$ cat src/rtl/qkd_sifter_pkg.sv
// Shared definitions for the QKD pair sifter: FSM states, sift outcomes,
// basis-LFSR feedback taps and the per-round sifting decision.
package qkd_sifter_pkg;

   typedef enum logic [2:0] {
      IDLE   = 3'd0,
      INIT   = 3'd1,
      SETTLE = 3'd2,
      READ   = 3'd3,
      EVAL   = 3'd4,
      DONE   = 3'd5,
      ERROR  = 3'd6
   } state_t;

   typedef enum logic [1:0] {
      KEEP    = 2'd0,
      DISCARD = 2'd1,
      TAMPER  = 2'd2
   } sift_result_t;

   // Bits 15,13,12,10 of a left-shifting register realise x^16+x^14+x^13+x^11+1.
   localparam logic [15:0] LFSR_TAPS = 16'hB400;

   function automatic sift_result_t sift_decide(input logic       i_va,
                                                input logic       i_vb,
                                                input logic [7:0] i_a,
                                                input logic [7:0] i_b);
      sift_result_t w_res;
      w_res = DISCARD;
      if (i_va && i_vb) begin
         if (i_a == i_b) w_res = KEEP;
         else            w_res = TAMPER;
      end
      return w_res;
   endfunction

endpackage

$ cat src/rtl/qkd_basis_lfsr.sv
// Free-running 16-bit Fibonacci LFSR supplying the basis guesses; only the
// low nibble leaves the block because that is all the sifter consumes.
module qkd_basis_lfsr
   import qkd_sifter_pkg::*;
#(
   parameter logic [15:0] SEED = 16'hACE1
) (
   input  logic       i_clk,
   input  logic       i_reset_n,
   output logic [3:0] o_bits
);

   logic [15:0] r_lfsr;
   logic        w_fb;

   assign w_fb   = ^(r_lfsr & LFSR_TAPS);
   assign o_bits = r_lfsr[3:0];

   always_ff @(posedge i_clk) begin
      if (!i_reset_n) r_lfsr <= SEED;
      else            r_lfsr <= {r_lfsr[14:0], w_fb};
   end

endmodule

$ cat src/rtl/qkd_pair_sifter.sv
// Session controller: runs init/settle/read/eval rounds against one entangled
// pair, sifts matching reads into the key and flags tamper or budget exhaustion.
module qkd_pair_sifter
   import qkd_sifter_pkg::*;
#(
   parameter int          KEY_BITS       = 32,
   parameter int          BITS_PER_ROUND = 1,
   parameter int          MAX_ROUNDS     = 1024,
   parameter logic [15:0] SEED           = 16'hACE1
) (
   input  logic                clk,
   input  logic                reset,
   input  logic                start,
   input  logic                abort,
   output logic                pair_init,
   output logic                pair_read_A,
   output logic                pair_read_B,
   output logic [1:0]          pair_basis_A,
   output logic [1:0]          pair_basis_B,
   input  logic [7:0]          pair_out_A,
   input  logic [7:0]          pair_out_B,
   input  logic                pair_valid_A,
   input  logic                pair_valid_B,
   input  logic                pair_fuse_fire,
   output logic [KEY_BITS-1:0] key,
   output logic                key_valid,
   output logic                busy,
   output logic                err_tamper,
   output logic                err_exhausted,
   output logic [15:0]         rounds_used,
   output logic [15:0]         discard_count,
   output logic [3:0]          dbg_status
);

   localparam int BW = $clog2(KEY_BITS + 1);

   state_t              r_state;
   state_t              w_state_next;
   logic [KEY_BITS-1:0] r_key;
   logic [BW-1:0]       r_bit_cnt;
   logic [15:0]         r_rounds;
   logic [15:0]         r_disc;
   logic                r_tamper;
   logic                r_exh;
   logic [1:0]          r_basis_a;
   logic [1:0]          r_basis_b;
   logic [7:0]          r_cap_a;
   logic [7:0]          r_cap_b;
   logic                r_cap_va;
   logic                r_cap_vb;
   logic                r_cap_fuse;

   logic [3:0]          w_lfsr_bits;
   sift_result_t        w_sift;
   logic [BW-1:0]       w_bit_cnt_keep;
   logic                w_key_full;
   logic                w_budget_out;
   logic                w_start_go;
   logic [KEY_BITS-1:0] w_key_shift;

   qkd_basis_lfsr #(.SEED(SEED)) u_lfsr (
      .i_clk     (clk),
      .i_reset_n (reset),
      .o_bits    (w_lfsr_bits)
   );

   assign w_sift         = sift_decide(r_cap_va, r_cap_vb, r_cap_a, r_cap_b);
   assign w_bit_cnt_keep = r_bit_cnt + BW'(BITS_PER_ROUND);
   assign w_key_full     = (w_sift == KEEP) && (w_bit_cnt_keep == BW'(KEY_BITS));
   assign w_budget_out   = (r_rounds == 16'(MAX_ROUNDS));
   assign w_key_shift    = (r_key << BITS_PER_ROUND) | KEY_BITS'(r_cap_a[BITS_PER_ROUND-1:0]);
   assign w_start_go     = start && !abort &&
                           (r_state == IDLE || r_state == DONE || r_state == ERROR);

   always_ff @(posedge clk) begin
      if (!reset) r_state <= IDLE;
      else        r_state <= w_state_next;
   end

   always_comb begin
      w_state_next = r_state;
      case (r_state)
         IDLE:    if (start) w_state_next = INIT;
         INIT:    w_state_next = SETTLE;
         SETTLE:  w_state_next = READ;
         READ:    w_state_next = EVAL;
         EVAL: begin
            if (w_sift == TAMPER) w_state_next = ERROR;
            else if (w_key_full)  w_state_next = DONE;
            else if (w_budget_out) w_state_next = ERROR;
            else                  w_state_next = INIT;
         end
         DONE:    if (start) w_state_next = INIT;
         ERROR:   if (start) w_state_next = INIT;
         default: w_state_next = IDLE;
      endcase
      if (abort) w_state_next = IDLE;
   end

   always_ff @(posedge clk) begin
      if (!reset) begin
         r_key      <= '0;
         r_bit_cnt  <= '0;
         r_rounds   <= '0;
         r_disc     <= '0;
         r_tamper   <= 1'b0;
         r_exh      <= 1'b0;
         r_basis_a  <= 2'b00;
         r_basis_b  <= 2'b00;
         r_cap_a    <= '0;
         r_cap_b    <= '0;
         r_cap_va   <= 1'b0;
         r_cap_vb   <= 1'b0;
         r_cap_fuse <= 1'b0;
      end else begin
         // Fresh bases are latched on every entry to INIT and held through READ.
         if (w_state_next == INIT && r_state != INIT) begin
            r_basis_a <= w_lfsr_bits[1:0];
            r_basis_b <= w_lfsr_bits[3:2];
         end
         if (abort) begin
            r_key    <= '0;
            r_tamper <= 1'b0;
            r_exh    <= 1'b0;
         end else if (w_start_go) begin
            r_key     <= '0;
            r_bit_cnt <= '0;
            r_rounds  <= '0;
            r_disc    <= '0;
            r_tamper  <= 1'b0;
            r_exh     <= 1'b0;
         end else begin
            case (r_state)
               INIT: r_rounds <= r_rounds + 16'd1;
               READ: begin
                  r_cap_a    <= pair_out_A;
                  r_cap_b    <= pair_out_B;
                  r_cap_va   <= pair_valid_A;
                  r_cap_vb   <= pair_valid_B;
                  r_cap_fuse <= pair_fuse_fire;
               end
               EVAL: begin
                  case (w_sift)
                     KEEP: begin
                        r_key     <= w_key_shift;
                        r_bit_cnt <= w_bit_cnt_keep;
                     end
                     TAMPER: begin
                        r_tamper <= 1'b1;
                        r_key    <= '0;
                     end
                     default: if (r_disc != 16'hFFFF) r_disc <= r_disc + 16'd1;
                  endcase
                  // An exhausted session leaves no partial key behind.
                  if (w_sift != TAMPER && !w_key_full && w_budget_out) begin
                     r_exh <= 1'b1;
                     r_key <= '0;
                  end
               end
               default: ;
            endcase
         end
      end
   end

   assign pair_init     = (r_state == INIT);
   assign pair_read_A   = (r_state == READ);
   assign pair_read_B   = (r_state == READ);
   assign pair_basis_A  = r_basis_a;
   assign pair_basis_B  = r_basis_b;
   assign key           = r_key;
   assign key_valid     = (r_state == DONE);
   assign busy          = (r_state == INIT) || (r_state == SETTLE) ||
                          (r_state == READ) || (r_state == EVAL);
   assign err_tamper    = r_tamper;
   assign err_exhausted = r_exh;
   assign rounds_used   = r_rounds;
   assign discard_count = r_disc;
   assign dbg_status    = {r_cap_fuse, r_state};

endmodule

$ cat config.mk
export PLATFORM = asap7
export DESIGN_NAME = qkd_pair_sifter
export DESIGN_NICKNAME = d
export VERILOG_FILES = /design/src/rtl/qkd_sifter_pkg.sv /design/src/rtl/qkd_basis_lfsr.sv /design/src/rtl/qkd_pair_sifter.sv
export SDC_FILE = /design/constraint.sdc
export NUM_CORES = 1
export LEC_CHECK = 0
export BUFFER_PORTS_ARGS = -buffer_cell BUFx2_ASAP7_75t_R
export CAP_MARGIN = 20
export CORE_ASPECT_RATIO = 1.5
export CORE_MARGIN = 1
export CORE_UTILIZATION = 25
export CORNER = TC
export CTS_CLUSTER_SIZE = 30
export DETAILED_ROUTE_END_ITERATION = 6
export GPL_ROUTABILITY_DRIVEN = 0
export PLACE_DENSITY = 0.52
export SLEW_MARGIN = 40
export SYNTH_ARGS = -nofsm -noshare
export SYNTH_HDL_FRONTEND = slang
export SYNTH_HIERARCHICAL = 1
export SYNTH_MINIMUM_KEEP_SIZE = 0
export SYNTH_SLANG_ARGS = --single-unit
$ cat constraint.sdc
# times in ps, capacitances in fF
create_clock -name clk -period 485 [get_ports clk]
set_input_delay 0 -clock clk [delete_from_list [all_inputs] [get_ports clk]]
set_output_delay 0 -clock clk [all_outputs]
set_load 1 [all_outputs]
==> results.sh, run 1 <==
export IMPL_yosys_area_top_type="DFFHQNx1"
export IMPL_wl_m2_um=621
export IMPL_path_cells="INVx2 > OR5x1 > OR5x1 > OR4x1 > XNOR2x1 > AND2x4"
export IMPL_clk_latency_ps=80
export IMPL_dr_first_iter_drc_count=97
export IMPL_num_vias=5147
export IMPL_rrSetupSlack_ps=122
export IMPL_synth_area_leaders="DFFHQNx1 (44%), OA22x2 (6.1%), NAND2x1 (6.0%)"
export IMPL_async_flop_share=0
export IMPL_die_width_um=16.3
export IMPL_htreeDepth=4
export IMPL_cts_tree="done"
export IMPL_setup_tns_ps=0
export IMPL_syn_to_final_growth_pct=29.3
export IMPL_hold_violations=0
export IMPL_post_dp_cell_area_um2=86.3
export IMPL_fin_util=0.326
export IMPL_wl_per_cell_um=1.74
export IMPL_drcViolationCount=0
export IMPL_synthTopCellsByCount="DFFHQNx1 (114), INVx1 (91), NAND2x1 (52)"
export IMPL_critPathBufInv=1
export IMPL_cts_hold_buf=62
export IMPL_p_switching_uw=174
export IMPL_num_fill_cells=1428
export IMPL_die_h_um=23.4
export IMPL_period_needed_ps=363
export IMPL_n_antenna_cell=0
export IMPL_pwr_share_seq=0.368
export IMPL_critical_path_max_stage_delay_ps=94
export IMPL_syn_instance_count=571
export IMPL_ios=102
export IMPL_fmax_mhz=2750
export IMPL_cts_root_buffer="BUFx8"
export IMPL_grt_setup_unrepaired="no"
export IMPL_clk_pin_slew_ps=14
export IMPL_io_buffers=101
export IMPL_clock_sinks=114
export IMPL_critPathCaptureType="flip-flop"
export IMPL_power_switching_share=0.222
export IMPL_drt_total_wl_um=1560
export IMPL_critPathSlowestCell="DFFHQNx1"
export IMPL_finalSetupViolations=0
export IMPL_detail_route_antenna_nets=0
export IMPL_grt_pass1_vias=5064
export IMPL_initial_core_util=0.252
export IMPL_synthDistinctLibCells=40
export IMPL_min_period_over_period=0.749
export IMPL_fin_skew_ps=7.28
export IMPL_drive_gt1_frac=0.456
export IMPL_power_frac_comb=0.043
export IMPL_hold_class="input pin to flip-flop"
export IMPL_grt_max_degree=39
export IMPL_crit_arrival_ps=433
export IMPL_p_leak_nw=98.2
export IMPL_yosys_area_top_type_share=0.435
export IMPL_pwr_share_clk=0.590
export IMPL_netlist_area_um2=76.4
export IMPL_internal_power_uw=608
export IMPL_final_cell_area_um2=98.8
export IMPL_slew_headroom=0.458
export IMPL_path_delay_family="simple AND/OR/NAND/NOR gates"
export IMPL_cpMostUsedCell="OR5x1"
export IMPL_slew_viol_final=0
export IMPL_worst_setup_path_start_kind="flip-flop"
export IMPL_critical_path_class="flip-flop to flip-flop"
export IMPL_cts_post_setup_buffers_inserted=0
export IMPL_synth_seq_cells=114
export IMPL_track_usage=0.0513
export IMPL_worst_pin_slew_ps=173
export IMPL_nNetsFinal=749
export IMPL_cts_max_path_buffers=2
export IMPL_grt_pass1_wl_um=2450
export IMPL_finalPower_uw=782
export IMPL_m3_length_um=784
export IMPL_grt_overflow_total=0
export IMPL_vias_per_cell=5.74
export IMPL_dr_pass1_iters=4
export IMPL_cts_buffers=17
export IMPL_status="completed"
export IMPL_ir_worst_vdd_uv=2560
export IMPL_core_area_um2=303
export IMPL_m4WireLength_um=97
export IMPL_path_max_fanout=12
export IMPL_num_rows=79
export IMPL_avgSynthCellArea_um2=0.134
export IMPL_syn_num_nets=594
export IMPL_p_per_area_nw_per_um2=7920
export IMPL_synth_ff_type="DFFHQNx1"
export IMPL_yosysWarnings=33
export IMPL_drv_cap=0
export IMPL_yosysSeqAreaShare=0.435
export IMPL_post_cts_resized=0
export IMPL_die_area_um2=381
export IMPL_hold_ws_ps=3.12
export IMPL_required_ps=555
export IMPL_synth_most_common_cell="DFFHQNx1"
export IMPL_dp_hpwl_um=1110
==> routing by layer <==
metal  share of wire  GRT usage  vias to the layer above
M7                 0          0                        -
M6                 0          0                        0
M5             0.036     0.0227                        0
M4             0.062     0.0211                       63
M3              0.50      0.105                      163
M2              0.40      0.102                     2732
M1                 -          -                     2189
==> flip-flops by register name, summed over array words and instances, names as in the netlist <==
register / cells
discard_count: 16
r_bit_cnt: 6
r_cap_fuse: 1
err_tamper: 1
r_cap_vb: 1
r_cap_b: 8
r_cap_va: 1
r_state: 3
err_exhausted: 1
u_lfsr/r_lfsr: 16
r_cap_a: 8
rounds_used: 16
pair_basis_A: 2
key: 32
pair_basis_B: 2
==> cell families (layout without fill, tap and decap cells) <==
logic type | after synthesis | count (layout) | share of synthesized area
AOI/OAI and AO/OA | 94 | 94 | 0.162
DFF | 114 | 114 | 0.435
buffers and inverters | 126 | 294 | 0.0874
adders and majority gates | 1 | 1 | 0.00172
xor gates and xnor gates | 30 | 30 | 0.0637
and+or+nand+nor | 206 | 206 | 0.250
==> worst paths after layout <==
path	depth (start not counted)	startpoint	to
hold / removal	5	pair_out_A[6]	r_cap_a[6]
setup / recovery	6	r_state[2]	rounds_used[15]
hold reg to reg	1	u_lfsr/r_lfsr[9]	u_lfsr/r_lfsr[10]
setup reg to reg	6	r_state[2]	rounds_used[15]
==> through the flow <==
| stage | std cells | setup WS (ps) |
|---|---|---|
| after floorplan | 571 | 167 |
| after global placement | 802 | 122 |
| after detailed placement | 802 | 120 |
| after CTS | 896 | 120 |
| after global routing | 897 | 107 |
| final | 897 | 122 |
==> cell type report <==
cell class / instances / area, µm² / share of cell area
timing repair buffer: 169 / 12.4 / 0.125
inverter: 93 / 4.13 / 0.0418
clock buffer: 22 / 6.71 / 0.0679
sequential: 114 / 33.2 / 0.337
clock inverter: 10 / 1.21 / 0.0123
multi-input combinational: 331 / 36.5 / 0.369
tap: 158 / 4.61 / 0.0466
==> worst min-delay path: stages <==
cell and delay, ps:
BUFx2 15, BUFx2 17, BUFx2 17, OA211x2 29, BUFx2 18
==> power groups by stage <==
stage | Clock (mW) | Combinational [mW] | Sequential [mW]
3_5_place_dp | 0 | 0.0276 | 0.295
2_1_floorplan | 0 | 0.0225 | 0.294
4_1_cts | 0.468 | 0.0336 | 0.288
6_report | 0.461 | 0.0332 | 0.288
3_3_place_gp | 0 | 0.0276 | 0.295
5_1_grt | 0.480 | 0.0353 | 0.287
==> cell usage in the layout, fill, tap and decap left out, types with 2 or more instances in the layout <==
cell / n
AND2x2: 23
AND3x1: 31
AND4x1: 5
AND5x1: 4
AO21x1: 11
AOI21x1: 3
BUFx10: 2
BUFx16f: 16
BUFx2: 164
BUFx24: 2
BUFx3: 5
DFFHQNx1: 114
INVx1: 91
INVx3: 3
INVx5: 2
INVx6: 4
NAND2x1: 52
NOR2x1: 37
NOR3x1: 2
OA211x2: 26
OA21x2: 5
OA221x2: 4
OA22x2: 32
OAI21x1: 8
OR2x2: 11
OR3x1: 17
OR4x1: 14
OR5x1: 6
XNOR2x1: 2
XNOR2x2: 16
XOR2x1: 2
XOR2x2: 10
Note: power is estimated with default switching activity, not from simulation.
==> inputs of run 2 (changes only) <==
==> constraint.sdc (replaced) <==
# times in ps, capacitances in fF
create_clock -name clk -period 340 [get_ports clk]
set_input_delay 0 -clock clk [delete_from_list [all_inputs] [get_ports clk]]
set_output_delay 0 -clock clk [all_outputs]
set_load 1 [all_outputs]
==> run 2 against run 1 <==
Final cell count is 2.1% higher. Count of clock-buffer cells in the layout stayed put. Critical path type unchanged. Power is 46% higher. Wire length is 0.19% lower. Sequential cell count stayed put. Utilization is 0.65 points higher. Worst hold slack hardly changed. Critical endpoint unchanged.
==> results.sh, run 2 (synthesis gave the netlist of run 1 again) <==
export IMPL_pwr_share_seq=0.360
export IMPL_initial_core_util=0.252
export IMPL_status="completed"
export IMPL_reg2regPathDepth=6
export IMPL_die_h_um=23.4
export IMPL_critPathCaptureType="flip-flop"
export IMPL_grt_overflow_total=0
export IMPL_hold_ws_ps=3.09
export IMPL_finalNonFillerCells=916
export IMPL_dp_hpwl_um=1120
export IMPL_drcViolationCount=0
export IMPL_period_needed_ps=319
export IMPL_clk_pin_slew_ps=12
export IMPL_track_usage=0.0516
export IMPL_drive_gt1_frac=0.470
export IMPL_ir_worst_vdd_uv=3760
export IMPL_crit_arrival_ps=389
export IMPL_htreeDepth=4
export IMPL_clock_sinks=114
export IMPL_die_width_um=16.3
export IMPL_min_period_over_period=0.938
export IMPL_num_rows=79
export IMPL_grt_pass1_vias=5177
export IMPL_syn_to_final_growth_pct=31.8
export IMPL_cts_buffers=17
export IMPL_hold_violations=0
export IMPL_dr_first_iter_drc_count=50
export IMPL_post_cts_resized=0
export IMPL_hold_class="input pin to flip-flop"
export IMPL_cts_root_buffer="BUFx8"
export IMPL_grt_setup_unrepaired="no"
export IMPL_core_area_um2=303
export IMPL_slew_viol_final=0
export IMPL_grt_pass1_wl_um=2490
export IMPL_fmax_mhz=3140
export IMPL_nNetsFinal=768
export IMPL_finalPower_mw=1.14
export IMPL_power_frac_comb=0.043
export IMPL_num_vias=5254
export IMPL_worst_pin_slew_ps=113
export IMPL_slew_headroom=0.646
export IMPL_n_antenna_cell=0
export IMPL_dr_pass1_iters=3
export IMPL_pwr_share_clk=0.597
export IMPL_largest_reg_flops=32
export IMPL_p_leak_nw=103
export IMPL_clk_latency_ps=82
export IMPL_setup_tns_ps=0
export IMPL_drt_total_wl_um=1560
export IMPL_ios=102
export IMPL_grt_max_degree=41
export IMPL_die_area_um2=381
export IMPL_place_inst=820
export IMPL_drv_cap=0
export IMPL_required_ps=410
export IMPL_p_switching_uw=248
export IMPL_io_buffers=101
export IMPL_min_path_cells=5
export IMPL_critical_path_class="flip-flop to flip-flop"
export IMPL_power_switching_share=0.217
export IMPL_fin_skew_ps=8.15
export IMPL_layout_commonest_cell="BUFx2"
export IMPL_path_max_fanout=6
export IMPL_layout_common_cells="BUFx2 (165), DFFHQNx1 (114), INVx1 (91), NAND2x1 (52), NOR2x1 (37)"
export IMPL_cts_max_path_buffers=2
export IMPL_wl_per_cell_um=1.70
export IMPL_p_per_area_nw_per_um2=11300
export IMPL_detail_route_antenna_nets=0
export IMPL_vias_per_cell=5.74
export IMPL_cts_tree="done"
export IMPL_finalSetupViolations=0
export IMPL_internal_power_uw=892
export IMPL_worst_setup_path_start_kind="flip-flop"
[run 2: cell types whose count changed in the layout (fill, tap and decap cells not counted)]
| cell | change |
|---|---|
| BUFx2 | +1 |
| BUFx24 | +1 |
| BUFx3 | +14 |
| BUFx4f | -1 |
| BUFx6f | +4 |
| CKINVDCx5p33 | -1 |
| INVx3 | -1 |
| INVx5 | +5 |
| INVx6 | -3 |
[run 2: worst paths after layout]
kind / slack [ps] / startpoint / end
setup reg to reg: 21 / rounds_used[0] / rounds_used[15]
hold reg to reg: 40 / u_lfsr/r_lfsr[6] / u_lfsr/r_lfsr[7]
setup / recovery: 21 / rounds_used[0] / rounds_used[15]
hold / removal: 3 / abort / rounds_used[0]
[run 2: repair_timing]
action                    CTS  global route
hold buffers               64             0
setup buffers               0             0
hold endpoints to repair   49             0
[run 2: power by group through the flow]
stage	sequential (mW)	clock, mW	combinational, mW
after global placement	0.420	0	0.0415
after floorplan	0.420	0	0.0321
after global routing	0.410	0.706	0.0524
final	0.410	0.681	0.0494
after detailed placement	0.420	0	0.0414
after CTS	0.410	0.691	0.0502
[run 2: final cells by class]
type	instances	area, µm²
fill	1487	202
clock inverter	10	0.977
clock buffer	22	7.03
sequential	114	33.2
inverter	93	4.13
multi-input combinational	331	36.5
tap	158	4.61
timing repair buffer	188	14.3
[run 2: metal layers]
metal  vias to the layer above  track usage  wire, µm
M7                           -            0         0
M6                           0     0.000494         0
M5                           2       0.0234        59
M4                          67       0.0200        96
M3                         170        0.104       781
M2                        2787        0.104       619
M1                        2228            -         -
[run 2: per-stage QoR]
| stage | setup WS, ps | instance area, µm² | utilization |
|---|---|---|---|
| floorplan | 22.5 | 76.4 | - |
| global placement | 23.4 | 88.1 | 0.291 |
| detailed placement | 22.9 | 88.1 | 0.291 |
| CTS | 21.3 | 101 | 0.333 |
| global route | 13.4 | 101 | 0.333 |
| finish | 21.1 | 101 | 0.333 |
[run 2: critical path: stages (launching register included)]
cell and delay [ps]:
DFFHQNx1 58, OR2x2 29, OR5x1 67, OR5x1 61
OR4x1 49, XNOR2x1 26, AND2x4 19
==> inputs of run 3 (changes only) <==
--- a/config.mk
+++ b/config.mk
@@ -11,13 +11,11 @@
 export CORE_MARGIN = 1
 export CORE_UTILIZATION = 25
 export CORNER = TC
-export CTS_CLUSTER_SIZE = 30
+export CTS_CLUSTER_SIZE = 8
 export DETAILED_ROUTE_END_ITERATION = 6
 export GPL_ROUTABILITY_DRIVEN = 0
 export PLACE_DENSITY = 0.52
 export SLEW_MARGIN = 40
 export SYNTH_ARGS = -nofsm -noshare
 export SYNTH_HDL_FRONTEND = slang
-export SYNTH_HIERARCHICAL = 1
-export SYNTH_MINIMUM_KEEP_SIZE = 0
 export SYNTH_SLANG_ARGS = --single-unit
==> run 3 against run 2 <==
Via count rose by 6.6%. Synthesized area fell by 1.6%. Non-clock buffer count rose by 27. Clock skew fell by 1.6 ps. Power fell by 12%. Critical path depth did not move. Utilization rose by 0.40 points. First-iteration DRC count rose to 2.5 times the previous value. Synthesized cell count rose by 1.6%.
==> results.sh, run 3 <==
export IMPL_drive_gt1_frac=0.420
export IMPL_detail_route_antenna_nets=0
export IMPL_htreeDepth=4
export IMPL_grt_pass1_vias=5460
export IMPL_ir_worst_vdd_uv=2900
export IMPL_critPathSlowestCell="DFFHQNx1"
export IMPL_die_width_um=16.2
export IMPL_critical_path_class="flip-flop to flip-flop"
export IMPL_critPathBufInv=0
export IMPL_cts_post_setup_buffers_inserted=0
export IMPL_worst_setup_path_start_kind="flip-flop"
export IMPL_num_vias=5600
export IMPL_syn_instance_count=580
export IMPL_post_dp_cell_area_um2=87.5
export IMPL_hold_class="input pin to flip-flop"
export IMPL_m4WireLength_um=150
export IMPL_layout_commonest_cell="BUFx2"
export IMPL_die_area_um2=376
export IMPL_synthDistinctLibCells=29
export IMPL_m3_length_um=827
export IMPL_cts_max_path_buffers=2
export IMPL_required_ps=410
export IMPL_synth_seq_cells=114
export IMPL_fin_skew_ps=6.58
export IMPL_reg2regPathDepth=6
export IMPL_cts_buffers=17
export IMPL_crit_arrival_ps=392
export IMPL_min_from="abort"
export IMPL_wl_per_cell_um=1.81
export IMPL_layout_common_cells="BUFx2 (186), DFFHQNx1 (114), INVx1 (82), OR3x1 (53), NAND2x1 (43)"
export IMPL_yosysWarnings=1
export IMPL_finalNonFillerCells=949
export IMPL_cts_root_buffer="BUFx4"
export IMPL_clk_latency_ps=86
export IMPL_synthTopCellsByCount="DFFHQNx1 (114), INVx1 (82), OR3x1 (53)"
export IMPL_avgSynthCellArea_um2=0.130
export IMPL_wl_m2_um=684
export IMPL_async_flop_share=0
export IMPL_min_period_over_period=0.946
export IMPL_dr_first_iter_drc_count=127
export IMPL_dr_pass1_iters=5
export IMPL_ios=102
export IMPL_r2r_start="rounds_used[2]"
export IMPL_n_antenna_cell=0
export IMPL_worst_pin_slew_ps=100
export IMPL_yosys_area_top_type_share=0.442
export IMPL_rrSetupSlack_ps=18
export IMPL_nNetsFinal=803
export IMPL_p_leak_nw=101
export IMPL_initial_core_util=0.253
export IMPL_min_path_cells=5
export IMPL_drcViolationCount=0
export IMPL_grt_max_degree=35
export IMPL_yosysSeqAreaShare=0.442
export IMPL_grt_pass1_wl_um=2650
export IMPL_finalSetupViolations=0
export IMPL_die_h_um=23.2
export IMPL_synth_ff_type="DFFHQNx1"
export IMPL_syn_to_final_growth_pct=32.9
export IMPL_yosys_area_top_type="DFFHQNx1"
export IMPL_core_area_um2=297
export IMPL_status="completed"
export IMPL_final_cell_area_um2=99.9
export IMPL_critPathCaptureType="flip-flop"
export IMPL_hold_path_end="r_state[1]"
export IMPL_fmax_mhz=3110
export IMPL_hold_violations=0
export IMPL_drt_total_wl_um=1720
export IMPL_place_inst=833
export IMPL_critical_path_max_stage_delay_ps=66
export IMPL_dp_hpwl_um=1200
export IMPL_netlist_area_um2=75.2
export IMPL_slew_viol_final=0
export IMPL_hold_ws_ps=7.54
export IMPL_period_needed_ps=322
export IMPL_path_cells="OR4x1 > OR5x1 > OR5x1 > OR3x1 > XNOR2x1 > AND2x4"
export IMPL_rr_endpoint="rounds_used[15]"
export IMPL_p_per_area_nw_per_um2=10000
export IMPL_post_cts_resized=0
export IMPL_clk_pin_slew_ps=14
export IMPL_drv_cap=0
export IMPL_largest_reg_flops=32
export IMPL_synth_area_leaders="DFFHQNx1 (44%), OR3x1 (6.2%), AOI21x1 (5.6%)"
export IMPL_path_max_fanout=5
export IMPL_slew_headroom=0.686
export IMPL_clock_sinks=114
export IMPL_syn_num_nets=603
export IMPL_cpMostUsedCell="OR5x1"
export IMPL_grt_overflow_total=0
export IMPL_finalPower_mw=1.00
export IMPL_setup_tns_ps=0
export IMPL_vias_per_cell=5.90
export IMPL_synth_most_common_cell="DFFHQNx1"
export IMPL_cts_tree="done"
export IMPL_track_usage=0.0560
export IMPL_num_rows=78
export IMPL_io_buffers=101
export IMPL_path_delay_family="simple AND/OR/NAND/NOR gates"
export IMPL_grt_setup_unrepaired="no"
==> run 3: power breakdown <==
part / switching (mW) / total, mW / internal (mW)
sequential: 0.00284 / 0.408 / 0.405
combinational: 0.0235 / 0.0487 / 0.0252
clock: 0.183 / 0.547 / 0.365
==> run 3: logic make-up after synthesis <==
group | share of synthesized area
AO/OA/AOI/OAI | 0.168
XOR/XNOR | 0.0560
adder cells (fa/ha/maj) | 0.00174
buffers and inverters | 0.0807
flip-flops | 0.442
AND/OR/NAND/NOR | 0.251
==> run 3: worst max-delay path by stage <==
stage,from,slack (ps),depth (start not counted),end
final,rounds_used[2],18,6,rounds_used[15]
after global routing,rounds_used[2],8,6,rounds_used[15]
after CTS,rounds_used[3],19,6,rounds_used[13]
after global placement,rounds_used[3],24,6,rounds_used[15]
after detailed placement,rounds_used[3],23,6,rounds_used[13]
after floorplan,rounds_used[0],22,6,rounds_used[13]
==> run 3: stage by stage <==
| step | utilization | setup slack (ps) |
|---|---|---|
| floorplan | - | 22.3 |
| global placement | 0.295 | 23.5 |
| detailed placement | 0.295 | 23.0 |
| CTS | 0.337 | 19.2 |
| global route | 0.337 | 8.45 |
| finish | 0.337 | 18.3 |
==> run 3: final cells by class <==
cell class | instances | area [µm²]
Tap cell | 156 | 4.55
Sequential cell | 114 | 33.2
Multi-Input combinational cell | 350 | 35.9
Inverter | 82 | 3.59
Clock inverter | 7 | 0.583
Fill cell | 1485 | 197
Timing Repair Buffer | 215 | 16.3
Clock buffer | 25 | 5.72
==> run 3: what timing repair did <==
item / 4_1_cts / 5_1_grt
hold buffers: 84 / 0
endpoints found under the hold margin: 79 / 0
endpoints found under the setup margin: 0 / 0
==> run 3: routing by layer <==
metal  vias up  share of wire  GRT usage
M1        2335              -          -
M2        2976           0.40      0.116
M3         229           0.48      0.110
M4          60          0.087     0.0280
M5           0          0.031     0.0213
M6           0              0          0
M7           -              0          0
==> run 3: tightest hold or removal path, stage by stage <==
cell and delay (ps):
BUFx2 14, BUFx2 23, BUFx2 23, INVx1 20
AND3x1 22
